[src/rtl/debounce_pkg.sv]
// rtl/debounce_pkg.sv - shared state encoding and edge-mode constants for the debouncer
package debounce_pkg;

  typedef enum logic [1:0] {
    STABLE_LOW  = 2'd0,
    CHECK_HIGH  = 2'd1,
    STABLE_HIGH = 2'd2,
    CHECK_LOW   = 2'd3
  } t_db_state;

  localparam int EDGE_RISING  = 0;
  localparam int EDGE_FALLING = 1;
  localparam int EDGE_BOTH    = 2;

  // Any mode other than the two single-edge modes behaves as "both edges".
  function automatic logic edge_pulses(input logic rising, input int mode);
    return rising ? (mode != EDGE_FALLING) : (mode != EDGE_RISING);
  endfunction

endpackage

[src/rtl/sync_chain.sv]
// rtl/sync_chain.sv - reset-to-0 flop chain for bringing an asynchronous input into the clock domain
module sync_chain #(
  parameter int G_STAGES = 2
) (
  input  logic clock,
  input  logic reset_n,
  input  logic d,
  output logic q
);

  logic [G_STAGES-1:0] chain;

  always_ff @(posedge clock or negedge reset_n) begin
    if (!reset_n) begin
      chain <= '0;
    end else begin
      chain <= {chain[G_STAGES-2:0], d};
    end
  end

  assign q = chain[G_STAGES-1];

endmodule

[src/rtl/debounce_pulse.sv]
// rtl/debounce_pulse.sv - synchronise, debounce and edge-detect a raw button into a one-cycle pulse
module debounce_pulse
  import debounce_pkg::*;
#(
  parameter int G_SYNC_STAGES     = 2,
  parameter int G_DEBOUNCE_CYCLES = 16,
  parameter int G_EDGE_MODE       = 0
) (
  input  logic clock,
  input  logic reset_n,
  input  logic enable,
  input  logic button_in,
  output logic level_out,
  output logic pulse_out,
  output logic bouncing
);

  localparam int CW = $clog2(G_DEBOUNCE_CYCLES + 1);
  localparam logic [CW-1:0] CNT_MAX = CW'(G_DEBOUNCE_CYCLES);
  localparam logic [CW-1:0] CNT_ONE = CW'(1);

  if (G_EDGE_MODE < EDGE_RISING || G_EDGE_MODE > EDGE_BOTH) begin : g_bad_edge_mode
    $warning("debounce_pulse: G_EDGE_MODE %0d is not 0..2, treated as both edges", G_EDGE_MODE);
  end

  logic          sync_q;
  t_db_state     state;
  logic [CW-1:0] count;

  sync_chain #(.G_STAGES(G_SYNC_STAGES)) u_sync (
    .clock   (clock),
    .reset_n (reset_n),
    .d       (button_in),
    .q       (sync_q)
  );

  // count holds how many consecutive cycles sync_q has disagreed with level_out.
  always_ff @(posedge clock or negedge reset_n) begin
    if (!reset_n) begin
      state     <= STABLE_LOW;
      count     <= '0;
      level_out <= 1'b0;
      pulse_out <= 1'b0;
      bouncing  <= 1'b0;
    end else begin
      pulse_out <= 1'b0;
      if (!enable) begin
        state    <= level_out ? STABLE_HIGH : STABLE_LOW;
        count    <= '0;
        bouncing <= 1'b0;
      end else begin
        case (state)
          STABLE_LOW: begin
            if (sync_q) begin
              state    <= CHECK_HIGH;
              count    <= CNT_ONE;
              bouncing <= 1'b1;
            end
          end
          CHECK_HIGH: begin
            if (!sync_q) begin
              state    <= STABLE_LOW;
              count    <= '0;
              bouncing <= 1'b0;
            end else if (count == CNT_MAX) begin
              state     <= STABLE_HIGH;
              count     <= '0;
              bouncing  <= 1'b0;
              level_out <= 1'b1;
              pulse_out <= edge_pulses(1'b1, G_EDGE_MODE);
            end else if (count < CNT_MAX) begin
              count <= count + CNT_ONE;
            end
          end
          STABLE_HIGH: begin
            if (!sync_q) begin
              state    <= CHECK_LOW;
              count    <= CNT_ONE;
              bouncing <= 1'b1;
            end
          end
          CHECK_LOW: begin
            if (sync_q) begin
              state    <= STABLE_HIGH;
              count    <= '0;
              bouncing <= 1'b0;
            end else if (count == CNT_MAX) begin
              state     <= STABLE_LOW;
              count     <= '0;
              bouncing  <= 1'b0;
              level_out <= 1'b0;
              pulse_out <= edge_pulses(1'b0, G_EDGE_MODE);
            end else if (count < CNT_MAX) begin
              count <= count + CNT_ONE;
            end
          end
          default: begin
            state    <= STABLE_LOW;
            count    <= '0;
            bouncing <= 1'b0;
          end
        endcase
      end
    end
  end

endmodule

[config.mk]
export PLATFORM = ihp-sg13g2
export DESIGN_NAME = debounce_pulse
export DESIGN_NICKNAME = d
export VERILOG_FILES = /design/src/rtl/debounce_pkg.sv /design/src/rtl/sync_chain.sv /design/src/rtl/debounce_pulse.sv
export SDC_FILE = /design/constraint.sdc
export NUM_CORES = 1
export LEC_CHECK = 0
export BUFFER_PORTS_ARGS = -buffer_cell sg13g2_buf_1
export CELL_PAD_IN_SITES_DETAIL_PLACEMENT = 0
export CELL_PAD_IN_SITES_GLOBAL_PLACEMENT = 1
export CORE_AREA = 22 22 85 88
export DETAILED_ROUTE_END_ITERATION = 10
export DIE_AREA = 0 0 107 110
export GPL_TIMING_DRIVEN = 0
export PLACE_DENSITY = 0.54
export SLEW_MARGIN = 25
export SYNTH_ARGS = -nofsm -noshare
export SYNTH_HDL_FRONTEND = slang
export SYNTH_SLANG_ARGS = --single-unit
[constraint.sdc]
create_clock -name clock -period 0.9 [get_ports clock]
set_input_delay 0.045 -clock clock [delete_from_list [all_inputs] [get_ports clock]]
set_output_delay 0.045 -clock clock [all_outputs]
set_load 0.01 [all_outputs]
After elaboration in Yosys (flattened, before gate mapping)
Index checks and enable logic that the tools add are counted.

word-level totals
  bits of input ports = 4
  word-level logic and storage cells = 58
  output and inout bits = 3
  flip-flop bits (word level) = 12

operators by class
  eq/ne operators = 12
  mux-type cells = 33
  magnitude comparators = 1
  reduce and logical (&&, ||, !) cells = 5
  add/subtract/negate cells = 1

operators by type and width
  operator             count
  $mux 5               7
  $pmux 5 s4           1
  $mux 2               8
  $mux 1               14
  $pmux 2 s4           1
  $ne 2x2->1 const B   3
  $reduce_and 6->1     1
  $add 5x1->5 const B  1
  $eq 5x5->1 const B   1
  $lt 5x5->1 const B   1
  $eq 2x2->1 const B   2
  $ne 4x3->1 const B   1
  $ne 4x4->1 const B   1
  $pmux 1 s4           1
  $reduce_and 4->1     1
  $ne 3x2->1 const B   1
  $ne 3x3->1 const B   1
  $eq 2x1->1 const B   1
  $logic_not 2->1      1
  $ne 2x1->1 const B   1
  $pmux 1 s2           1
  $reduce_and 2->1     1
  $reduce_bool 2->1    1

Logic depth before layout (Yosys ltp)
Gate-level depths: netlist (run 1).

  word-level depth = 6
  depth in mapped cells = 4
  gate-level depth less buffers = 4

Cells and area by module
From an unflattened synthesis (run 1), not the netlist that was laid out.

unflattened totals
  cells, all modules = 65
  area, all modules = 1086.8 sq um

modules (own cells, without submodules)
  module          seq. area each (sq um)  cells each  area each (sq um)  times used
  debounce_pulse  489.9                   63          988.8              1
  sync_chain      98.0                    2           98.0               1

Worst setup path before layout (run 1)
OpenSTA, ideal clock, no wires.

  kind = register -> register
  start point = register state[1]
  end point = register count[4]
  data arrival time = 749 ps
  setup time = 131 ps
  stages on the path, launching flop included = 5
  setup slack = 20 ps
  path buffers = 0
  required time = 769 ps
  path through = dfrbpq_1 xor2_1 nand3b_1 nand3_1 a22oi_1

between the ends
  longest elaborated chain between the ends = 3
  elaborated cells on any way between the ends = 9
  those cells by class = eq/ne: 5; mux: 2; reduce/logical: 2

RTL lines
  item                                        line                  text
  from (decl)                                 debounce_pulse.sv:27  t_db_state state;
  from (signal assigned)                      debounce_pulse.sv:48  state <= level_out ? STABLE_HIGH : STABLE_LOW;
  $eq 2x2->1, or another cell as far along    debounce_pulse.sv:52  case (state)
  $pmux 5 s4, or another cell as far along    debounce_pulse.sv:52
  $mux 5 or $reduce_and 2->1 (tied branches)  -
  to (signal assigned)                        debounce_pulse.sv:72  count <= count + CNT_ONE;
  to (signal assigned)                        debounce_pulse.sv:94  count <= count + CNT_ONE;
  to (decl)                                   debounce_pulse.sv:28  logic [CW-1:0] count;

Parallel ways exist; a longest one is shown, timed or not.
A chain may end at the register's enable or synchronous reset.

Worst setup path after layout (run 1)
  start point = register count[3]
  end point = register state[1]

between the ends
  longest elaborated chain between the ends = 3
  elaborated cells on any way between the ends = 4
  those cells by class = eq/ne: 3; reduce/logical: 1

RTL lines
  item                                                       line
  $eq 5x5->1 *                                               debounce_pulse.sv:65, debounce_pulse.sv:87
  $ne 4x4->1 (no source line) or $ne 4x3->1 (tied branches)  -
  $reduce_and 4->1 (no source line) *                        -

Every way passes the cells marked *; elsewhere a longest branch is shown, timed or not.

==> results of run 1 <==
[metal layers]
metal	track usage (%)	part of all wire, %	vias to the layer above
Metal4	0	1.3	0
Metal5	0	0	-
Metal3	4.04	47	3
Metal2	5.60	51	197
Metal1	-	-	262
[cell families (layout without fill, tap and decap cells)]
| group | count (synthesis) | after routing |
|---|---|---|
| AOI/OAI and AO/OA | 12 | 12 |
| buffers and inverters | 6 | 29 |
| muxes | 2 | 2 |
| and+or+nand+nor | 26 | 26 |
| DFF | 12 | 12 |
| xor gates and xnor gates | 2 | 2 |
[registers in the layout, indices dropped and copies added (netlist names)]
name	flops
count	5
state	2
bouncing	1
u_sync.chain	2
level_out	1
pulse_out	1
[worst max-delay path by stage]
stage / end / slack (ps) / cells after the start
2_1_floorplan: count[4] / 20 / 4
3_3_place_gp: count[4] / -190 / 4
4_1_cts: count[4] / -5 / 4
6_report: state[1] / 2 / 4
5_1_grt: count[4] / -70 / 4
3_5_place_dp: count[4] / -210 / 4
[worst max-delay path: cells and delay by family (launching register included)]
kind | cells | cell delay [ps]
flops | 1 | 200
simple gates | 2 | 340
mux | 2 | 250
[metrics by stage]
| stage | cell area (µm²) | total power, mW | setup WS (ps) | hold WS (ps) | setup TNS (ps) |
|---|---|---|---|---|---|
| floorplan | 1060 | 0.869 | 19.8 | 77.2 | 0 |
| global placement | 1100 | 0.907 | -191 | 130 | -632 |
| detailed placement | 1110 | 0.910 | -207 | 130 | -680 |
| CTS | 1230 | 1.11 | -5.35 | 77.4 | -7.11 |
| global route | 1260 | 1.15 | -68.1 | 77.6 | -234 |
| finish | 1260 | 1.10 | 2.21 | 84.3 | 0 |
[cells in the mapped netlist, types with 2 or more instances]
library cell and count:
a21o_1 2, a21oi_1 4, a22oi_1 2, and2_1 2, dfrbpq_1 12, inv_1 6, mux2_1 2, nand2_1 4
nand2b_1 5, nand3_1 2, nand3b_1 3, nor2_1 2, nor3_1 2, o21ai_1 4
[timing repair]
item	4_1_cts	5_1_grt
pin swaps	4	7
endpoints found under the setup margin	6	7
resized for setup	6	2
hold buffers	1	0
setup buffers	7	4
hold endpoints to repair	1	0
[area by class of cell]
type | count | area share, %
Inverter | 6 | 2.58
Multi-Input combinational cell | 42 | 35.7
Clock buffer | 3 | 2.15
Timing Repair Buffer | 20 | 12.2
Sequential cell | 12 | 47.3
[report_power, final]
part | total (mW) | internal (mW) | switching, mW
Combinational | 0.150 | 0.0713 | 0.0783
Sequential | 0.776 | 0.757 | 0.0192
Clock | 0.176 | 0.0669 | 0.109
==> summary.txt, run 1 <==
Outcome
  – Status: completed

Worst setup path
  – CP Class: reg -> reg
  – CP max stage cell: or4_1
  – Depth of the most critical reg-to-reg path: 4
  – RR Startpoint: count[3]
  – Critical Path RT: 960 ps
  – CP Cell Sequence: or2_1 -> or4_1 -> mux2_1 -> mux2_1
  – Critical Path Source: count[3]
  – CP Capture Type: flop
  – CP max FO: 3
  – R2R Path End: state[1]
  – Reg2reg setup slack: 2 ps
  – CP max stage delay: 210 ps
  – CP Launch Type: flop
  – Top cell by count, worst path: mux2_1
  – WP data arrival: 960 ps

Floorplanning
  – Die W: 107 µm
  – Core area: 4040 µm²
  – Tap Cells: 0
  – FP Rows: 17
  – Die area: 11800 µm²
  – I/O pin count: 7
  – Die extent in y: 110 µm
  – Starting Density: 26.1%

Job
  – Max Cap Viol: 0

Layout
  – Most frequent cells in the layout: buf_1 (19), inv_1 (6), dfrbpq_1 (6), dfrbpq_2 (6), nand2b_1 (5)
  – Non-Filler Instances: 83
  – Antenna Cells: 0
  – Multi-input logic area: 452 µm²
  – # nets final: 89
  – Commonest non-fill, non-tap cell in the layout: buf_1
  – Layout area overhead: 19.8%
  – Share of layout cells above drive strength 1: 14.5%
  – # fillers: 283
  – Register area: 599 µm²
  – End-of-flow core utilization: 31.3%

Routing
  – WL Metal3: 837 µm
  – Routed WL: 1770 µm
  – Initial DRC Count: 39
  – Metal2 wire length: 905 µm
  – Post-route ant nets: 0
  – DRC Markers: 0
  – Drt first pass iters: 2
  – Vias: 462
  – Length of routed Metal4 wiring: 23 µm
  – Vias per cell: 5.57
  – WL/cell: 21.3 µm

Clock tree
  – Clock Pin Slew Worst Setup and Hold Paths: 70 ps
  – Total CTS buffers: 3
  – Clk sinks: 12
  – Bufs on Longest Clock Path: 2
  – Htree depth: 1
  – Root buf cell: buf_2
  – TritonCTS clock tree: built
  – Clock latency on the worst-skew pair: 170 ps

STA
  – Setup violations, final: 0
  – RSZ-0062 raised after global routing: true
  – Final Hold Vio Count: 0
  – Slew @ Worst Pin: 248 ps
  – Slew HR: 90.1%
  – Fmax: 1.11 GHz
  – Tcrit/Tclk final: 99.8%
  – Max-fanout violation count: 0
  – Clock skew: 3.77 ps
  – Fin crit period: 898 ps
  – Slew Viols, Final: 0

Global route
  – Largest net degree at the start of global routing: 9
  – Total GRT Usage: 2.37%
  – First-pass GRT wire length: 2940 µm
  – Initial antenna violation count: 0
  – Global route overflow: 0
  – Vias in the first global route: 506

Logic synthesis
  – Syn_area_per_cell: 17.6 µm²
  – Main area contributors after synthesis: dfrbpq_1 (56%), nand2b_1 (4.3%), nand3b_1 (3.6%)
  – Mux cell area share after synthesis: 3.44%
  – Syn nets: 64
  – Dominant synthesized flop cell: dfrbpq_1
  – Cell area after synthesis: 1060 µm²
  – Yosys warnings: 1
  – Cells after synthesis: 60
  – Synth unique cells: 22
  – Number of synthesized register bits: 12
  – Sequential area share after synthesis: 55.7%
  – Post-synthesis compound-gate area fraction: 11.3%
  – Yosys top cell by area: dfrbpq_1
  – XOR/XNOR share of the synthesized area: 2.75%
  – Post-synth top area share: 55.7%
  – Post-synthesis simple-gate area fraction: 23.7%
  – Largest family of logic cells by synthesized area: simple AND/OR/NAND/NOR gates

Pwr
  – Power per Cell Area: 871 nW/µm²
  – Leak: 176 nW
  – Max VDD drop: 5.18 mV

Placed design
  – Cells after DPL: 68
  – Hpwl dp: 1280 µm
  – GP Congestion: 0.455
  – Port Buf Inserts: 6

Worst hold path
  – Worst hold path cell count: 2
  – HP Class: in -> reg
  – Hold Crit Start: enable
  – WHS Endpoint: state[0]
(Power assumes the default switching activity.)
==> run 2: changes to the inputs <==
BUFFER_PORTS_ARGS = default   (was -buffer_cell sg13g2_buf_1)
CTS_CLUSTER_SIZE = 8   (was default)
DONT_BUFFER_PORTS = 1   (was default)
PLACE_DENSITY = 0.49   (was 0.54)
clock period = 1 ns   (was 0.9 ns; I/O delays follow)
==> summary.txt, run 2 (synthesized netlist as in run 1, its figures left out) <==
Layout
  – Commonest non-fill, non-tap cell in the layout: dfrbpq_1
  – Layout area overhead: 11.7%
  – Share of layout cells above drive strength 1: 7.04%
  – # nets final: 77
  – Largest register FFs: 5
  – Design Area, Final: 1180 µm²
  – Most frequent cells in the layout: dfrbpq_1 (12), inv_1 (6), nand2b_1 (5), buf_1 (5)
  – Top Registers: count x5, state x2, u_sync.chain x2
  – Antenna Cells: 0
  – Biggest register: count

Floorplanning
  – Die W: 107 µm
  – FP Rows: 17
  – I/O pin count: 7
  – Tap Cells: 0
  – Starting Density: 26.1%
  – Die area: 11800 µm²
  – Core area: 4040 µm²
  – Die extent in y: 110 µm

Pwr
  – Power per Cell Area: 821 nW/µm²
  – Power share of the combinational group: 11.3%
  – Power Internal: 0.793 mW
  – Max VDD drop: 8.07 mV
  – Leak: 181 nW
  – Sequential share of power: 72.6%
  – Net Switching: 0.175 mW
  – Power, Total: 0.969 mW
  – Clk pwr share: 16.1%
  – Sw frac: 18.1%

Worst hold path
  – HP Class: in -> reg

Global route
  – Global route overflow: 0
  – Vias in the first global route: 472
  – Largest net degree at the start of global routing: 13
  – Total GRT Usage: 2.21%
  – First-pass GRT wire length: 2710 µm
  – Initial antenna violation count: 0

Worst setup path
  – Critical Path Source: state[1]
  – CP Capture Type: flop
  – CP Launch Type: flop
  – CP delay by family, top: simple AND/OR/NAND/NOR gates
  – R2R Path End: count[3]
  – Worst path bufs/invs: 0
  – CP max stage delay: 240 ps
  – CP max FO: 5
  – Depth of the most critical reg-to-reg path: 4
  – CP Capture Point: count[3]
  – Crit path depth: 4
  – WP data arrival: 970 ps
  – Reg2reg setup slack: 70 ps
  – CP Class: reg -> reg
  – CP Cell Sequence: xor2_1 -> nand3b_1 -> and2_1 -> a21oi_1
  – RR Startpoint: state[1]
  – Critical Path RT: 1050 ps
  – CP max stage cell: dfrbpq_1

Placed design
  – Area after DPL: 1060 µm²
  – GP Congestion: 0.469
  – Hpwl dp: 1120 µm
  – Port Buf Inserts: 0

STA
  – Clock skew: 0.273 ps
  – Setup violations, final: 0
  – Max-fanout violation count: 0
  – Fin crit period: 926 ps
  – Hold WS: 22.4 ps
  – Slew Viols, Final: 0
  – Final Hold Vio Count: 0
  – Fmax: 1.08 GHz
  – Slew @ Worst Pin: 233 ps
  – Tcrit/Tclk final: 92.6%
  – Post-route setup TNS: 0 ps
  – Slew HR: 90.7%

Routing
  – Vias: 431
  – Drt first pass iters: 2
  – Initial DRC Count: 12
  – WL/cell: 22.9 µm
  – DRC Markers: 0
  – Vias per cell: 6.07
  – Routed WL: 1630 µm
  – Post-route ant nets: 0

Clock tree
  – Bufs on Longest Clock Path: 2
  – Clock Pin Slew Worst Setup and Hold Paths: 70 ps
  – Htree depth: 1
  – TritonCTS clock tree: built
  – Clk sinks: 12
  – Total CTS buffers: 3
  – Root buf cell: buf_2
  – Clock latency on the worst-skew pair: 160 ps

Outcome
  – Status: completed

Job
  – Max Cap Viol: 0
==> run 2: layout make-up <==
| class | instances | area, µm² |
|---|---|---|
| sequential | 12 | 588 |
| inverter | 6 | 32.7 |
| fill | 283 | 2860 |
| timing repair buffer | 8 | 85.3 |
| clock buffer | 3 | 27.2 |
| multi-input combinational | 42 | 446 |
==> run 2: worst min path at each step <==
stage,end,slack (ps),start,depth (start not counted)
after floorplan,u_sync.chain[0],80,button_in,0
after global placement,u_sync.chain[0],80,button_in,0
after detailed placement,u_sync.chain[0],80,button_in,0
after CTS,state[1],10,enable,1
after global routing,state[1],7,enable,1
final,state[1],20,enable,1
==> run 2: per-stage QoR <==
stage | utilization [%] | instances | setup WS (ps)
floorplan | - | 60 | 120
global placement | 26.1 | 60 | -79.7
detailed placement | 26.1 | 60 | -6.06
CTS | 28.4 | 68 | 43.0
global route | 29.2 | 71 | -8.72
finish | 29.2 | 71 | 73.5
==> run 2: power groups by stage <==
| stage | sequential, mW | clock, mW | combinational [mW] |
|---|---|---|---|
| 4_1_cts | 0.702 | 0.169 | 0.105 |
| 3_3_place_gp | 0.716 | 0 | 0.0887 |
| 3_5_place_dp | 0.716 | 0 | 0.0848 |
| 2_1_floorplan | 0.708 | 0 | 0.0737 |
| 5_1_grt | 0.707 | 0.184 | 0.121 |
| 6_report | 0.703 | 0.156 | 0.110 |
==> run 2: metal layers <==
layer	global-route usage [%]	routed length (µm)
Metal3	4.27	848
Metal4	0	6
Metal2	4.58	774
Metal5	0	0
==> run 2: worst reg2reg max path, stage by stage (launching register included) <==
cell	delay (ps)
dfrbpq_1	240
xor2_1	140
nand3b_1	230
and2_1	130
a21oi_1	70
==> run 2: repair_timing <==
item | CTS | global route
hold buffers | 3 | 0
resized for setup | 0 | 1
pin swaps | 1 | 1
setup buffers | 2 | 1
hold endpoints to repair | 16 | 0
setup endpoints to repair | 3 | 3
==> run 3: changes to the inputs <==
PLACE_DENSITY = 0.51   (was 0.49)
clock period = 0.8 ns   (was 1 ns; I/O delays follow)
==> summary.txt, run 3 (synthesized netlist as in run 1, its figures left out) <==
Outcome
  – Status: finished, violations left
  – Failing checks: negative setup slack

Clock tree
  – Htree depth: 1
  – Clock latency on the worst-skew pair: 170 ps
  – Root buf cell: buf_2
  – TritonCTS clock tree: built
  – Clk sinks: 12
  – Clock Pin Slew Worst Setup and Hold Paths: 80 ps
  – Bufs on Longest Clock Path: 2
  – Total CTS buffers: 3

Global route
  – Total GRT Usage: 2.31%
  – Global route overflow: 0
  – Initial antenna violation count: 0
  – First-pass GRT wire length: 2770 µm
  – Vias in the first global route: 467
  – Largest net degree at the start of global routing: 13

Worst setup path
  – WP data arrival: 970 ps
  – CP max FO: 3
  – Critical Path RT: 860 ps
  – Depth of the most critical reg-to-reg path: 4
  – CP max stage cell: dfrbpq_1
  – CP Class: reg -> reg
  – CP Launch Type: flop
  – CP Cell Sequence: or2_1 -> or4_1 -> mux2_1 -> mux2_1
  – CP max stage delay: 210 ps
  – Top cell by count, worst path: mux2_1
  – CP Capture Type: flop

Placed design
  – Hpwl dp: 1210 µm
  – Cells after DPL: 60
  – GP Congestion: 0.470
  – Pre-CTS setup slack: -205 ps
  – Port Buf Inserts: 0

Floorplanning
  – Die extent in y: 110 µm
  – Tap Cells: 0
  – Starting Density: 26.1%
  – Die area: 11800 µm²
  – FP Rows: 17
  – Core area: 4040 µm²
  – Die W: 107 µm
  – I/O pin count: 7

Pwr
  – Leak: 181 nW
  – Power per Cell Area: 1030 nW/µm²
  – Max VDD drop: 5.25 mV
  – Power, Total: 1.25 mW

Routing
  – Initial DRC Count: 18
  – Length of routed Metal4 wiring: 31 µm
  – Post-route ant nets: 0
  – Metal2 wire length: 803 µm
  – DRC Markers: 0
  – Vias per cell: 5.95
  – Drt first pass iters: 4
  – Vias: 440
  – WL/cell: 23.9 µm
  – WL Metal3: 934 µm
  – Routed WL: 1770 µm

Layout
  – Share of layout cells above drive strength 1: 13.5%
  – Non-Filler Instances: 74
  – Most frequent cells in the layout: dfrbpq_1 (8), buf_1 (8), inv_1 (6)
  – # nets final: 79
  – Largest register FFs: 5
  – Biggest register: count
  – Top Registers: count x5, state x2, u_sync.chain x2
  – Layout area overhead: 14.8%
  – Antenna Cells: 0

STA
  – Tcrit/Tclk final: 114%
  – Hold WS: 60.4 ps
  – Fmax: 1.10 GHz
  – Fin crit period: 909 ps
  – Final Hold Vio Count: 0
  – Final setup margin: -109 ps
  – Clock skew: 9.39 ps
  – Slew HR: 91.0%
  – Slew Viols, Final: 0
  – Max-fanout violation count: 0
  – RSZ-0062 raised after global routing: true
  – Slew @ Worst Pin: 226 ps
  – Post-route setup TNS: -570 ps
  – Setup violations, final: 8

Worst hold path
  – Worst hold path cell count: 2
  – HP Class: in -> reg

Job
  – Max Cap Viol: 0
run 3: cell count changes in the layout (fill, tap and decap cells not counted):
cell      delta
buf_1        +3
nand2_2      +1
nand2_1      -1
dfrbpq_2     +4
dfrbpq_1     -4
run 3: per-layer routing:
layer | part of all wire, % | global-route usage [%]
Metal5 | 0 | 0
Metal4 | 1.8 | 0
Metal3 | 53 | 4.55
Metal2 | 45 | 4.66
run 3: per-stage QoR:
stage,utilization (%),instance area [µm²]
3_5_place_dp,26.3,1060
6_report,30.0,1210
5_1_grt,30.0,1210
3_3_place_gp,26.3,1060
4_1_cts,29.8,1200
2_1_floorplan,-,1060
run 3: worst paths after layout:
path | from | endpoint | slack, ps
hold / removal | enable | count[4] | 60
hold reg to reg | u_sync.chain[0] | u_sync.chain[1] | 210
setup reg to reg | count[2] | state[1] | -110
max in group asynchronous | reset_n | bouncing | 150
setup / recovery | count[2] | state[1] | -110
min in group asynchronous | reset_n | state[0] | 510
run 3: where the power goes:
part           internal (mW)  total, mW  switching (mW)
Clock                 0.0893      0.222           0.132
Combinational         0.0742      0.148          0.0738
Sequential             0.851      0.882          0.0313
run 3: critical path: cells and delay by family (launching register included):
family	cells	cell delay, ps
mux	2	240
simple gates	2	340
flops	1	210
run 3: cell type report:
cell class,instances,area [µm²]
fillers,274,2830
flip-flops and latches,12,595
multi-input cells,42,450
repair buffers,10,99.8
clock buffers,4,34.5
inverters,6,32.7
run 3: repair_timing:
| action | CTS | global route |
|---|---|---|
| gates cloned | 0 | 0 |
| setup buffers | 6 | 0 |
| hold buffers | 3 | 0 |
| pin swaps | 5 | 3 |
| endpoints found under the hold margin | 17 | 0 |
| endpoints found under the setup margin | 10 | 10 |
| gates resized for setup | 3 | 1 |
